## src/rtl/pwm_pkg.sv

```systemverilog
// Shared constants and FSM state type for the servo-PWM capture path.
// Imported by pwm_capture.
package pwm_pkg;

    localparam int unsigned DUTY_OFFSET = 64;
    localparam int unsigned DUTY_MAX    = 255;
    localparam int unsigned CNT_MAX     = 4095;

    typedef enum logic [1:0] {
        StIdle,
        StHigh,
        StLow
    } pwm_state_e;

endpackage

```

## src/rtl/pwm_sync_edge.sv

```systemverilog
// Three-flop synchronizer for an asynchronous input, with single-cycle rise/fall pulses
// derived from the last two synchronized stages.
module pwm_sync_edge (
    input  logic clockdiv,
    input  logic reset,
    input  logic sig_i,
    output logic rise_o,
    output logic fall_o
);

    logic s1_q, s2_q, s3_q;

    always_ff @(posedge clockdiv) begin
        if (!reset) begin
            s1_q <= 1'b0;
            s2_q <= 1'b0;
            s3_q <= 1'b0;
        end else begin
            s1_q <= sig_i;
            s2_q <= s1_q;
            s3_q <= s2_q;
        end
    end

    assign rise_o = s2_q & ~s3_q;
    assign fall_o = ~s2_q & s3_q;

endmodule

```

## src/rtl/pwm_capture.sv

```systemverilog
// Servo-PWM receiver: measures high time and rise-to-rise period of PWMIn and recovers the
// 8-bit duty (high time = DUTY_OFFSET + duty ticks), strobing latch once per complete period.
module pwm_capture #(
    parameter int unsigned DUTY_OFFSET = pwm_pkg::DUTY_OFFSET,
    parameter int unsigned CNT_W       = 12
) (
    input  logic             clockdiv,
    input  logic             reset,
    input  logic             PWMIn,
    input  logic [CNT_W-1:0] endcount,
    output logic [7:0]       duty,
    output logic [CNT_W-1:0] width,
    output logic [CNT_W-1:0] period,
    output logic             latch,
    output logic             range_err,
    output logic             period_err,
    output logic             timeout
);

    import pwm_pkg::*;

    localparam int unsigned DW = CNT_W + 1;
    localparam logic [CNT_W-1:0]  CntMax    = '1;
    localparam logic [CNT_W-1:0]  CntOne    = CNT_W'(1);
    localparam logic [CNT_W:0]    OffsetExt = DW'(DUTY_OFFSET);
    localparam logic signed [CNT_W:0] MaxExt = DW'(DUTY_MAX);

    logic rise, fall;

    pwm_sync_edge u_sync (
        .clockdiv (clockdiv),
        .reset    (reset),
        .sig_i    (PWMIn),
        .rise_o   (rise),
        .fall_o   (fall)
    );

    pwm_state_e       state_q, state_d;
    logic [CNT_W-1:0] hcnt_q, hcnt_d;
    logic [CNT_W-1:0] pcnt_q, pcnt_d;
    logic [CNT_W-1:0] width_r_q, width_r_d;
    logic [7:0]       duty_q, duty_d;
    logic [CNT_W-1:0] width_q, width_d;
    logic [CNT_W-1:0] period_q, period_d;
    logic             latch_q, latch_d;
    logic             range_err_q, range_err_d;
    logic             period_err_q, period_err_d;
    logic             timeout_q, timeout_d;

    logic [CNT_W-1:0]   hcnt_inc, pcnt_inc;
    logic               pcnt_sat;
    logic signed [CNT_W:0] diff;
    logic [7:0]         duty_calc;
    logic               range_calc;
    logic [CNT_W:0]     period_exp;
    logic               period_calc;

    // Counters saturate rather than wrap so a stuck line reads as a long, not short, pulse.
    assign hcnt_inc = (hcnt_q == CntMax) ? hcnt_q : hcnt_q + CntOne;
    assign pcnt_inc = (pcnt_q == CntMax) ? pcnt_q : pcnt_q + CntOne;
    assign pcnt_sat = (pcnt_q == CntMax);

    assign diff = $signed({1'b0, width_r_q}) - $signed(OffsetExt);

    always_comb begin
        duty_calc  = diff[7:0];
        range_calc = 1'b0;
        if (diff[CNT_W]) begin
            duty_calc  = 8'd0;
            range_calc = 1'b1;
        end else if (diff > MaxExt) begin
            duty_calc  = 8'd255;
            range_calc = 1'b1;
        end
    end

    // One extra bit so endcount = all-ones still yields a representable expected period.
    assign period_exp  = {1'b0, endcount} + DW'(1);
    assign period_calc = ({1'b0, pcnt_q} != period_exp);

    always_comb begin
        state_d      = state_q;
        hcnt_d       = hcnt_q;
        pcnt_d       = pcnt_q;
        width_r_d    = width_r_q;
        duty_d       = duty_q;
        width_d      = width_q;
        period_d     = period_q;
        latch_d      = 1'b0;
        range_err_d  = range_err_q;
        period_err_d = period_err_q;
        timeout_d    = timeout_q;

        unique case (state_q)
            StIdle: begin
                if (rise) begin
                    hcnt_d  = CntOne;
                    pcnt_d  = CntOne;
                    state_d = StHigh;
                end
            end
            StHigh: begin
                hcnt_d = hcnt_inc;
                pcnt_d = pcnt_inc;
                if (pcnt_sat) begin
                    timeout_d = 1'b1;
                    state_d   = StIdle;
                end else if (fall) begin
                    width_r_d = hcnt_q;
                    state_d   = StLow;
                end
            end
            StLow: begin
                pcnt_d = pcnt_inc;
                // A rise closes the period and takes priority over saturation.
                if (rise) begin
                    latch_d      = 1'b1;
                    width_d      = width_r_q;
                    period_d     = pcnt_q;
                    duty_d       = duty_calc;
                    range_err_d  = range_calc;
                    period_err_d = period_calc;
                    timeout_d    = 1'b0;
                    hcnt_d       = CntOne;
                    pcnt_d       = CntOne;
                    state_d      = StHigh;
                end else if (pcnt_sat) begin
                    timeout_d = 1'b1;
                    state_d   = StIdle;
                end
            end
            default: state_d = StIdle;
        endcase
    end

    always_ff @(posedge clockdiv) begin
        if (!reset) begin
            state_q      <= StIdle;
            hcnt_q       <= '0;
            pcnt_q       <= '0;
            width_r_q    <= '0;
            duty_q       <= '0;
            width_q      <= '0;
            period_q     <= '0;
            latch_q      <= 1'b0;
            range_err_q  <= 1'b0;
            period_err_q <= 1'b0;
            timeout_q    <= 1'b0;
        end else begin
            state_q      <= state_d;
            hcnt_q       <= hcnt_d;
            pcnt_q       <= pcnt_d;
            width_r_q    <= width_r_d;
            duty_q       <= duty_d;
            width_q      <= width_d;
            period_q     <= period_d;
            latch_q      <= latch_d;
            range_err_q  <= range_err_d;
            period_err_q <= period_err_d;
            timeout_q    <= timeout_d;
        end
    end

    assign duty       = duty_q;
    assign width      = width_q;
    assign period     = period_q;
    assign latch      = latch_q;
    assign range_err  = range_err_q;
    assign period_err = period_err_q;
    assign timeout    = timeout_q;

endmodule

```

## config.mk

```make
export PLATFORM = ihp-sg13g2
export DESIGN_NAME = pwm_capture
export DESIGN_NICKNAME = d
export VERILOG_FILES = /design/src/rtl/pwm_pkg.sv /design/src/rtl/pwm_sync_edge.sv /design/src/rtl/pwm_capture.sv
export SDC_FILE = /design/constraint.sdc
export NUM_CORES = 1
export LEC_CHECK = 0
export ABC_AREA = 1
export BUFFER_PORTS_ARGS = -buffer_cell sg13g2_buf_2
export CORE_MARGIN = 22
export CORE_UTILIZATION = 55
export DETAILED_ROUTE_END_ITERATION = 8
export HOLD_SLACK_MARGIN = 0.12
export MAX_ROUTING_LAYER = Metal4
export PLACE_DENSITY = 0.78
export SLEW_MARGIN = 20
export SYNTH_ARGS = -nofsm -noshare
export SYNTH_HDL_FRONTEND = slang
export SYNTH_SLANG_ARGS = --single-unit
```

## constraint.sdc

```tcl
create_clock -name clockdiv -period 1.9 [get_ports clockdiv]
set_input_delay 0 -clock clockdiv [delete_from_list [all_inputs] [get_ports clockdiv]]
set_output_delay 0 -clock clockdiv [all_outputs]
set_load 0.1 [all_outputs]
```

## ihp-sg13g2_excerpts/config.mk

```make
# From ihp-sg13g2/config.mk (excerpt)
# The design's config.mk overrides what is set with ?=.
export DONT_USE_CELLS += \
sg13g2_lgcp_1 \
sg13g2_sighold \
sg13g2_slgcp_1 \
sg13g2_dfrbp_2
export IO_PLACER_V ?= Metal2
export IO_PLACER_H ?= Metal3
export MIN_ROUTING_LAYER    ?= Metal2
export MAX_ROUTING_LAYER    ?= Metal5
```

## ihp-sg13g2_excerpts/tech.lef

```lef
# From ihp-sg13g2/lef/sg13g2_tech.lef (excerpt)
LAYER Metal2
  TYPE ROUTING ;
  DIRECTION VERTICAL ;
  PITCH 0.48 ;
  WIDTH 0.20 ;
END Metal2
LAYER Metal3
  TYPE ROUTING ;
  DIRECTION HORIZONTAL ;
  PITCH 0.42 ;
  WIDTH 0.20 ;
END Metal3
LAYER Metal4
  TYPE ROUTING ;
  DIRECTION VERTICAL ;
  PITCH 0.48 ;
  WIDTH 0.20 ;
END Metal4
LAYER Metal5
  TYPE ROUTING ;
  DIRECTION HORIZONTAL ;
  PITCH 0.42 ;
  WIDTH 0.20 ;
END Metal5
# From ihp-sg13g2/lef/sg13g2_stdcell.lef (excerpt)
SITE CoreSite
  CLASS CORE ;
  SIZE 0.48 BY 3.78 ;
END CoreSite
```

## ihp-sg13g2_excerpts/setRC.tcl

```tcl
# From ihp-sg13g2/setRC.tcl (excerpt)
# Resistance in kohm and capacitance in pF, per um of wire. Final timing uses extracted values instead.
set_layer_rc -layer Metal2 -resistance 2.53519E-03 -capacitance 1.69121E-04
set_layer_rc -layer Metal3 -resistance 1.54329E-03 -capacitance 1.82832E-04
set_layer_rc -layer Metal4 -resistance 6.31424E-04 -capacitance 1.66454E-04
set_layer_rc -layer Metal5 -resistance 6.84051E-04 -capacitance 8.57431E-05
set_wire_rc -signal -resistance 2.07259E-03 -capacitance 1.73072E-04
set_wire_rc -clock -resistance 2.48603E-03 -capacitance 1.44812E-04
```

## ihp-sg13g2_excerpts/cells.lib

```liberty
/* An excerpt, not the whole library; the values are those that the flow read. Cells: for some kinds
   of gate, the type with the most total area after synthesis (run 1). It also covers part of the
   worst setup path after layout (run 1). Delay tables are given for some arcs of that path, cut to
   the rows and columns near its slews and loads. Other cells, attributes and tables are omitted. */
/* ihp-sg13g2/lib/sg13g2_stdcell_typ_1p20V_25C.lib */
library (sg13g2_stdcell_typ_1p20V_25C) {
  delay_model : table_lookup;
  capacitive_load_unit (1,pf);
  leakage_power_unit : "1pW";
  time_unit : "1ns";
  voltage_unit : "1V";
  nom_temperature : 25;
  nom_voltage : 1.2;
  operating_conditions (sg13g2_stdcell_typ_1p20V_25C) {
    process : 1;
    temperature : 25;
    voltage : 1.2;
  }
  lu_table_template (TIMING_DELAY_7x7ds1) {
    variable_1 : input_net_transition;
    variable_2 : total_output_net_capacitance;
  }
  cell (sg13g2_a21oi_1) {
    area : 9.072;
    cell_leakage_power : 114.477;
    pin (Y) {
      direction : "output";
      function : "!((A1*A2)+B1)";
      max_capacitance : 0.3;
    }
    pin (A1) {
      direction : "input";
      capacitance : 0.00301392;
    }
    pin (A2) {
      direction : "input";
      capacitance : 0.00304949;
    }
    pin (B1) {
      direction : "input";
      capacitance : 0.00287829;
    }
  }
  cell (sg13g2_dfrbpq_1) {
    area : 48.9888;
    cell_leakage_power : 510.516;
    pin (Q) {
      direction : "output";
      function : "IQ";
      max_capacitance : 0.3;
    }
    pin (CLK) {
      direction : "input";
      capacitance : 0.00276968;
    }
    pin (D) {
      direction : "input";
      capacitance : 0.00141962;
    }
    pin (RESET_B) {
      direction : "input";
      capacitance : 0.00508666;
    }
    ff (IQ,IQN) {
      clear : "RESET_B'";
      clocked_on : "CLK";
      next_state : "D";
    }
  }
  cell (sg13g2_dlygate4sd3_1) {
    area : 16.3296;
    pin (X) {
      direction : "output";
      function : "A";
      max_capacitance : 0.3;
      timing () {
        related_pin : "A";
        timing_sense : positive_unate;
        timing_type : combinational;
        cell_fall (TIMING_DELAY_7x7ds1) {
          index_1 ("0.0186, 0.0966, 0.174");
          index_2 ("0.001, 0.0234");
          values ( \
            "0.35893, 0.437052", \
            "0.402075, 0.480173", \
            "0.438218, 0.516379" \
          );
        }
      }
    }
    pin (A) {
      direction : "input";
      capacitance : 0.00150175;
    }
  }
  cell (sg13g2_nand2_1) {
    area : 7.2576;
    cell_leakage_power : 81.2456;
    pin (Y) {
      direction : "output";
      function : "!(A*B)";
      max_capacitance : 0.3;
      timing () {
        related_pin : "A";
        timing_sense : negative_unate;
        timing_type : combinational;
        cell_fall (TIMING_DELAY_7x7ds1) {
          index_1 ("0.0186, 0.0966, 0.174, 0.3294");
          index_2 ("0.001, 0.0234, 0.039");
          values ( \
            "0.0301493, 0.124142, 0.187883", \
            "0.0529312, 0.165599, 0.230177", \
            "0.0657727, 0.201198, 0.27019", \
            "0.083334, 0.257155, 0.338092" \
          );
        }
      }
    }
    pin (A) {
      direction : "input";
      capacitance : 0.00288593;
    }
    pin (B) {
      direction : "input";
      capacitance : 0.00297812;
    }
  }
  cell (sg13g2_nor2b_1) {
    area : 9.072;
    pin (Y) {
      direction : "output";
      function : "!(A+!B_N)";
      max_capacitance : 0.3;
      timing () {
        related_pin : "A";
        timing_sense : negative_unate;
        timing_type : combinational;
        cell_rise (TIMING_DELAY_7x7ds1) {
          index_1 ("0.0186, 0.0966, 0.174, 0.3294");
          index_2 ("0.001, 0.0234");
          values ( \
            "0.035322, 0.168088", \
            "0.0582541, 0.20336", \
            "0.0706163, 0.236802", \
            "0.0874777, 0.29499" \
          );
        }
      }
    }
    pin (A) {
      direction : "input";
      capacitance : 0.00292348;
    }
    pin (B_N) {
      direction : "input";
      capacitance : 0.00226593;
    }
  }
  cell (sg13g2_nor3_2) {
    area : 16.3296;
    pin (Y) {
      direction : "output";
      function : "!(A+B+C)";
      max_capacitance : 0.6;
      timing () {
        related_pin : "C";
        timing_sense : negative_unate;
        timing_type : combinational;
        cell_rise (TIMING_DELAY_7x7ds1) {
          index_1 ("0.0186, 0.0966, 0.174");
          index_2 ("0.001, 0.0468");
          values ( \
            "0.0462979, 0.253526", \
            "0.0695274, 0.282839", \
            "0.0837911, 0.313448" \
          );
        }
      }
    }
    pin (A) {
      direction : "input";
      capacitance : 0.00575969;
    }
    pin (B) {
      direction : "input";
      capacitance : 0.0057518;
    }
    pin (C) {
      direction : "input";
      capacitance : 0.00557185;
    }
  }
}
```

* Use of the excerpt's cells after synthesis (run 1)
** Instances and area
- dfrbpq_1 :: number 77, total area 3772.1 um^2
- a21oi_1 :: number 69, total area 626.0 um^2
- nand2_1 :: number 75, total area 544.3 um^2
- nor2b_1 :: number 7, total area 63.5 um^2
- nor3_2 :: number 2, total area 32.7 um^2
- other types (24) :: number 274, total area 2345.6 um^2
- all cells :: number 504, total area 7384.2 um^2

* Cell delays on the worst setup path of the routed design (run 1)
With extracted wires. A load is pins plus wire; the timer also models wire resistance, so a delay can differ from the table's value at that load.
** Launch
- Path type :: input port to flip-flop
- Arrival at the input port :: 0.0000 ns
** Arc by arc
- buf_2 :: arc A to X, edges rise to rise, wire delay to the input 0.0000 ns, slew at the input 0.0001 ns, fanout 4, output load 0.0266 pF, cell delay 0.0859 ns, arrival at the output 0.0860 ns
- nand2_1 :: arc B to Y, edges rise to fall, wire delay to the input 0.0003 ns, slew at the input 0.0631 ns, fanout 2, output load 0.0103 pF, cell delay 0.0907 ns, arrival at the output 0.1769 ns
- nor3_2 :: arc C to Y, edges fall to rise, wire delay to the input 0.0001 ns, slew at the input 0.0719 ns, fanout 4, output load 0.0181 pF, cell delay 0.1411 ns, arrival at the output 0.3181 ns
- nand3_1 :: arc C to Y, edges rise to fall, wire delay to the input 0.0002 ns, slew at the input 0.1480 ns, fanout 3, output load 0.0110 pF, cell delay 0.1601 ns, arrival at the output 0.4784 ns
- nor2b_1 :: arc A to Y, edges fall to rise, wire delay to the input 0.0001 ns, slew at the input 0.1179 ns, fanout 3, output load 0.0114 pF, cell delay 0.1319 ns, arrival at the output 0.6104 ns
- nand3_1 :: arc C to Y, edges rise to fall, wire delay to the input 0.0001 ns, slew at the input 0.1217 ns, fanout 4, output load 0.0158 pF, cell delay 0.1835 ns, arrival at the output 0.7940 ns
- nor2_1 :: arc B to Y, edges fall to rise, wire delay to the input 0.0002 ns, slew at the input 0.1531 ns, fanout 1, output load 0.0105 pF, cell delay 0.1350 ns, arrival at the output 0.9292 ns
- nand2_1 :: arc A to Y, edges rise to fall, wire delay to the input 0.0002 ns, slew at the input 0.1197 ns, fanout 2, output load 0.0081 pF, cell delay 0.0948 ns, arrival at the output 1.0242 ns
- nand3_1 :: arc A to Y, edges fall to rise, wire delay to the input 0.0001 ns, slew at the input 0.0721 ns, fanout 1, output load 0.0037 pF, cell delay 0.0510 ns, arrival at the output 1.0752 ns
- dlygate4sd3_1 :: arc A to X, edges rise to rise, wire delay to the input 0.0000 ns, slew at the input 0.0474 ns, fanout 1, output load 0.0053 pF, cell delay 0.3750 ns, arrival at the output 1.4503 ns
- nand3_1 :: arc C to Y, edges rise to fall, wire delay to the input 0.0001 ns, slew at the input 0.0426 ns, fanout 1, output load 0.0024 pF, cell delay 0.0739 ns, arrival at the output 1.5242 ns
- dlygate4sd3_1 :: arc A to X, edges fall to fall, wire delay to the input 0.0000 ns, slew at the input 0.0544 ns, fanout 1, output load 0.0061 pF, cell delay 0.3965 ns, arrival at the output 1.9207 ns
- nor2b_1 :: arc A to Y, edges fall to rise, wire delay to the input 0.0001 ns, slew at the input 0.0454 ns, fanout 1, output load 0.0037 pF, cell delay 0.0596 ns, arrival at the output 1.9804 ns
- nor2b_1 :: arc A to Y, edges rise to fall, wire delay to the input 0.0000 ns, slew at the input 0.0528 ns, fanout 1, output load 0.0020 pF, cell delay 0.0341 ns, arrival at the output 2.0146 ns
** End of the path
- Data arrival time :: 2.0146 ns
- Data required time :: 2.1221 ns
- Slack :: 0.1076 ns

==> flow_metrics.tcl, run 1 <==
set metrics [dict create \
    outcome "complete, but fails checks" \
    failed_checks "max-fanout violations" \
    cts_root_buf "buf_4" \
    grt_max_degree 17 \
    setup_tns_ps 0 \
    hold_path.class "in2reg" \
    fp.dieH_um 160 \
    drv_fanout 1 \
    first_iter_violations 173 \
    cts_max_path_buffers 2 \
    dpl.hpwl_um 10000 \
    finalWorstSetupSlack_ps 108 \
    grt_use_total 0.0980 \
    max_slew_margin 0.878 \
    io_buffers 50 \
    crit_required_ps 2120 \
    cts_num_sinks 77 \
    route.metal4.wl_um 314 \
    crit_fanout 4 \
    crit_path_start_kind "input pin" \
    die-area_um2 25600 \
    fin_area_um2 8930 \
    syn_inst 504 \
    ant_nets 0 \
    clock.fmax_mhz 558 \
    holdPathStages 4 \
    syn_area_um2 7380 \
    yosys_warnings 1 \
    routed_wl_um 12900 \
    antenna_found_initial 0 \
    regToRegStartpoint "pcnt_q[1]" \
    drv_slew 0 \
    gp_congestion 0.640 \
    initial_utilization 0.563 \
    drv_cap 0 \
    r2r_setup_slack_ps 180 \
    ios 51 \
    synth_seq_cells 77 \
    pre_cts_slack_ps 152 \
    hold_viol_final 0 \
    finClkSkew_ps 7.25 \
    drive_above_1_share 0.127 \
    p_leak_nw 307 \
    ff2ff_path_depth 13 \
    path_clk_slew_ps 30 \
    layout.nets 681 \
    grt_pass1_vias 3523 \
    grt_pass1_wl_um 21000 \
    clkLatencyLatePin_ps 330 \
    fin_crit_sh 0.943 \
    h-tree-depth 4 \
    rows 30 \
    p_per_area_nw_per_um2 381 \
    nWellTaps 0 \
    numCtsBuffers 17 \
    route.detailed.drc 0 \
    drt_first_pass_iters 4 \
    avgSynthCellArea_um2 14.7 \
    grt-ovfl-total 0 \
    core_um2 13100 \
    wl_metal2_um 6940 \
    area.growth.synth_to_final_pct 20.9 \
    avgViaCountPerCell 5.41 \
    yosysSeqAreaShare 0.511 \
    criticalPathCategory "in2reg" \
    postPlaceCellArea_um2 8350 \
    wl_metal3_um 5660 \
    ys.flop_type "dfrbpq_1" \
    r2r_end "state_q[1]" \
    cts_tree "built" \
    dieWidth_um 160 \
    via_count 3607 \
    period_minus_slack_ps 1790 \
    cp-end-kind "flip-flop" \
    hold_end "u_sync.s2_q" \
    worst_slew_pin_slew_ps 305 \
    post-route-util 0.680 \
    min_from "reset" \
    ys_types 29 \
    wire_per_inst_um 19.4 \
    ir_worst_vdd_v 0.00416 \
    crit_arrival_ps 2010 \
    antenna_cells 0 \
    finalSetupViolations 0 \
]
## metal layers
layer	vias up	share of wire	track usage
Metal5	-	0	-
Metal4	0	0.024	0
Metal3	86	0.44	0.109
Metal2	1572	0.54	0.181
Metal1	1949	-	-
## critical path: stages
cell and delay, ps:
buf_2 90, nand2_1 90, nor3_2 140, nand3_1 160
nor2b_1 130, nand3_1 180, nor2_1 130, nand2_1 90
nand3_1 50, dlygate4sd3_1 380, nand3_1 70, dlygate4sd3_1 400
nor2b_1 60, nor2b_1 30
## timing repair
item	CTS	global route
gates resized for setup	0	1
hold buffers	8	0
setup endpoints to repair	0	11
setup buffers	0	4
endpoints found under the hold margin	29	0
## power by group
group          switching [mW]  total, mW  internal [mW]
sequential            0.00573       2.21           2.20
combinational          0.0918      0.137         0.0455
clock                   0.413       1.05          0.638
total                   0.511       3.40           2.89
## registers in the layout, summed over array words and instances, names as in the netlist
register     cells
hcnt_q          12
pcnt_q          12
period          12
width           12
width_r_q       12
duty             8
state_q          2
latch            1
period_err       1
range_err        1
timeout          1
u_sync.s1_q      1
u_sync.s2_q      1
u_sync.s3_q      1
## cells in the mapped netlist (2+ instances only)
library cell | count | share of area
buf_8 | 2 | 0.0064
inv_1 | 68 | 0.050
and2_1 | 2 | 0.0025
nor3_2 | 2 | 0.0044
xnor2_1 | 10 | 0.020
a221oi_1 | 3 | 0.0059
buf_2 | 2 | 0.0025
buf_1 | 22 | 0.022
nand4_1 | 12 | 0.018
xor2_1 | 2 | 0.0039
o21ai_1 | 33 | 0.041
nand2_2 | 2 | 0.0029
nand2_1 | 75 | 0.074
nor2b_1 | 7 | 0.0086
nand3_1 | 31 | 0.038
nor2b_2 | 8 | 0.014
nor2_2 | 2 | 0.0029
nor3_1 | 4 | 0.0049
nand2b_1 | 8 | 0.0098
dfrbpq_1 | 77 | 0.51
a21oi_1 | 69 | 0.085
nor2_1 | 47 | 0.046
a22oi_1 | 10 | 0.015
## logic make-up after synthesis
kind of cell,after synthesis,share of synthesized area
compound gates,115,0.146
xor+xnor,12,0.0236
buf+inv,97,0.0897
flops,77,0.511
other cells,1,0.000983
simple gates,202,0.229
## worst max-delay path by stage
stage	start	cells after the start	to
2_1_floorplan	pcnt_q[1]	14	width_r_q[0]
3_3_place_gp	pcnt_q[1]	12	state_q[1]
3_5_place_dp	pcnt_q[1]	12	state_q[1]
4_1_cts	pcnt_q[1]	12	state_q[1]
5_1_grt	endcount[1]	14	period_err
6_report	endcount[1]	14	period_err
## placed cells by master, fill, tap and decap left out, drive strengths merged
cell / Yosys / layout
nand2b: 8 / 8
nor3: 6 / 6
xnor2: 10 / 10
dfrbpq: 77 / 77
nor2: 49 / 49
nand4: 12 / 12
nand3: 31 / 31
and3: 1 / 1
xor2: 2 / 2
a21oi: 69 / 69
and2: 2 / 2
a221oi: 3 / 3
a22oi: 10 / 10
nand3b: 1 / 1
buf: 28 / 104
nand2: 77 / 77
dlygate4sd3: 0 / 8
nor2b: 15 / 15
o21ai: 33 / 33
tiehi: 1 / 77
inv: 69 / 72
## area by class of cell
type                            count  area (um^2)
Multi-Input combinational cell    329         2950
Clock buffer                       17          392
Inverter                           69          377
Sequential cell                    77         3770
Fill cell                         643         4190
Timing Repair Buffer               95          862
Clock inverter                      3         16.3
Tie cell                           77          559
## per-stage QoR
stage	std cells	hold WS [ps]	power, mW
floorplan	580	83.1	2.32
global placement	635	148	2.35
detailed placement	635	152	2.36
CTS	663	226	3.41
global route	667	241	3.49
finish	667	248	3.40
No activity file was read; power rests on OpenSTA's default activity.
==> run 2: changes to the inputs <==
--- a/config.mk
+++ b/config.mk
@@ -7,7 +7,6 @@
 export LEC_CHECK = 0
 export ABC_AREA = 1
 export BUFFER_PORTS_ARGS = -buffer_cell sg13g2_buf_2
-export CORE_MARGIN = 22
 export CORE_UTILIZATION = 55
 export DETAILED_ROUTE_END_ITERATION = 8
 export HOLD_SLACK_MARGIN = 0.12
@@ -16,4 +15,5 @@
 export SLEW_MARGIN = 20
 export SYNTH_ARGS = -nofsm -noshare
 export SYNTH_HDL_FRONTEND = slang
+export SYNTH_HIERARCHICAL = 1
 export SYNTH_SLANG_ARGS = --single-unit
==> run 2 against run 1 <==
  * The flow still finishes with violations (max-fanout violations)
  * Worst setup slack gained 46 ps
  * Area after synthesis shrank 1.7%
  * Hold slack lost 13 ps
  * Combinational power shrank 12%
  * Routed wire length shrank 3.3%
  * Non-clock buffer count shrank 14
  * Clock skew is essentially flat
  * Highest routed layer unchanged
==> flow_metrics.tcl, run 2 <==
set metrics [dict create \
    pwr-share-clk 0.311 \
    seqPwrFrac 0.653 \
    crit_path_start_kind "flip-flop" \
    drv_cap 0 \
    p_switching_uw 504 \
    drt_first_pass_iters 4 \
    ant_nets 0 \
    combPwrFrac 0.036 \
    postCtsSetupRepairBufs 0 \
    pre_cts_slack_ps 107 \
    h-tree-depth 4 \
    final_cell_mix "dfrbpq_1 (77), tiehi (77), nand2_1 (70)" \
    grt-ovfl-total 0 \
    rows 30 \
    clkLatencyLatePin_ps 340 \
    die-area_um2 22500 \
    crit_fanout 4 \
    switching_share 0.149 \
    yosys_warnings 4 \
    yosysSeqAreaShare 0.520 \
    avgSynthCellArea_um2 15.4 \
    cts_max_path_buffers 2 \
    path_clk_slew_ps 30 \
    cts_root_buf "buf_4" \
    numCtsBuffers 17 \
    ios 51 \
    cts_num_sinks 77 \
    synth_common_cells "dfrbpq_1 (77), nand2_1 (71), o21ai_1 (58), inv_1 (57), a21oi_1 (35)" \
    grt_pass1_vias 3350 \
    crit_required_ps 2120 \
    route.detailed.drc 0 \
    hold_path.class "in2reg" \
    crit_arrival_ps 1970 \
    dpl.hpwl_um 9890 \
    drv_slew 0 \
    criticalPathCategory "reg2reg" \
    ys.flop_type "dfrbpq_1" \
    outcome "complete, but fails checks" \
    syn_area_um2 7260 \
    synth.largest_area_cell "dfrbpq_1" \
    finalWorstSetupSlack_ps 153 \
    cp-end-kind "flip-flop" \
    via_count 3288 \
    first_iter_violations 208 \
    antenna_found_initial 0 \
    routed_wl_um 12500 \
    max_slew_margin 0.885 \
    ys_types 26 \
    dp_cells 604 \
    p_leak_nw 309 \
    clock.fmax_mhz 573 \
    finalSetupViolations 0 \
    grt_max_degree 17 \
    hold_viol_final 0 \
    finClkSkew_ps 7.36 \
    period_minus_slack_ps 1750 \
    worst_slew_pin_slew_ps 288 \
    grt_use_total 0.112 \
    fp.dieH_um 150 \
    area.growth.synth_to_final_pct 20.0 \
    avgViaCountPerCell 5.23 \
    setup_tns_ps 0 \
    syn_inst 471 \
    synth.most_common_cell "dfrbpq_1" \
    synthTopCellsByArea "dfrbpq_1 (52%), o21ai_1 (7.3%), nand2_1 (7.1%)" \
    fin_cells 629 \
    drive_above_1_share 0.183 \
    initial_utilization 0.560 \
    p_per_area_nw_per_um2 389 \
    yosysTopAreaCellShare 0.520 \
    grt_pass1_wl_um 20500 \
    layout.nets 643 \
    fin_crit_sh 0.919 \
    ir_worst_vdd_v 0.00324 \
    gp_congestion 0.567 \
    drv_fanout 1 \
    synth_seq_cells 77 \
    internal_power_mw 2.88 \
    core_um2 13000 \
    cts_tree "built" \
    failed_checks "max-fanout violations" \
    power_mw 3.39 \
    antenna_cells 0 \
    wire_per_inst_um 19.9 \
    nWellTaps 0 \
    dieWidth_um 150 \
    io_buffers 50 \
]
[run 2: cell count changes after synthesis, sizes merged, moves of 7 or more]
cell	before	now
nor2b	15	6
buf	28	18
nor3	6	17
o21ai	33	58
a21oi	69	35
nand4	12	5
a22oi	10	1
[run 2: metal layers]
metal   vias to the layer above  global-route usage  wire length (um)
Metal5                        -                   -                 0
Metal4                        0                   0               282
Metal3                       55               0.117              5190
Metal2                     1414               0.216              7010
Metal1                     1819                   -                 -
[run 2: power by group through the flow]
| stage | combinational (mW) | sequential (mW) | clock, mW |
|---|---|---|---|
| CTS | 0.117 | 2.21 | 1.07 |
| floorplan | 0.0802 | 2.23 | 0 |
| global route | 0.138 | 2.21 | 1.14 |
| finish | 0.121 | 2.21 | 1.05 |
| global placement | 0.108 | 2.23 | 0 |
| detailed placement | 0.112 | 2.23 | 0 |
[run 2: critical path, cell delays in order, from the launching register on]
cell	delay [ps]
dfrbpq_1	220
inv_2	40
nor2_2	70
nand2_2	90
nor2_1	120
inv_2	80
a21oi_1	80
nand3_1	90
nor2_1	80
nand3_1	80
nor2_1	100
nand3_1	120
nor2_1	70
dlygate4sd3_1	380
nor2b_1	30
[run 2: path summary, 6_finish.rpt]
kind / cells after the start / to / slack (ps) / start
worst max-delay path: 14 / period_err / 150 / u_sync/s2_q
worst min-delay path: 4 / u_sync/s2_q / 230 / reset
worst max register to register: 14 / period_err / 150 / u_sync/s2_q
worst min register to register: 2 / u_sync/s2_q / 260 / u_sync/s1_q
[run 2: cell type report]
cell class,instances,area (um^2)
fillers,644,4250
flip-flops and latches,77,3770
multi-input cells,311,2880
repair buffers,81,726
tie cells,77,559
clock buffers,17,392
inverters,63,359
clock inverters,3,16.3
[run 2: what timing repair did]
item	CTS	global route
hold endpoints to repair	11	0
hold buffers	5	0
resized for setup	0	5
endpoints found under the setup margin	0	9
[run 2: cell families after synthesis]
logic type | share of synthesized area
AOI/OAI and AO/OA | 0.120
xor gates and xnor gates | 0.0300
buffers and inverters | 0.0823
DFF | 0.520
other | 0.00200
and+or+nand+nor | 0.246
[run 2: through the flow]
step,hold slack [ps],instance area [um^2],util
floorplan,73.3,7800,-
global placement,142,8200,0.633
detailed placement,147,8200,0.633
CTS,231,8690,0.671
global route,255,8710,0.672
finish,235,8710,0.672
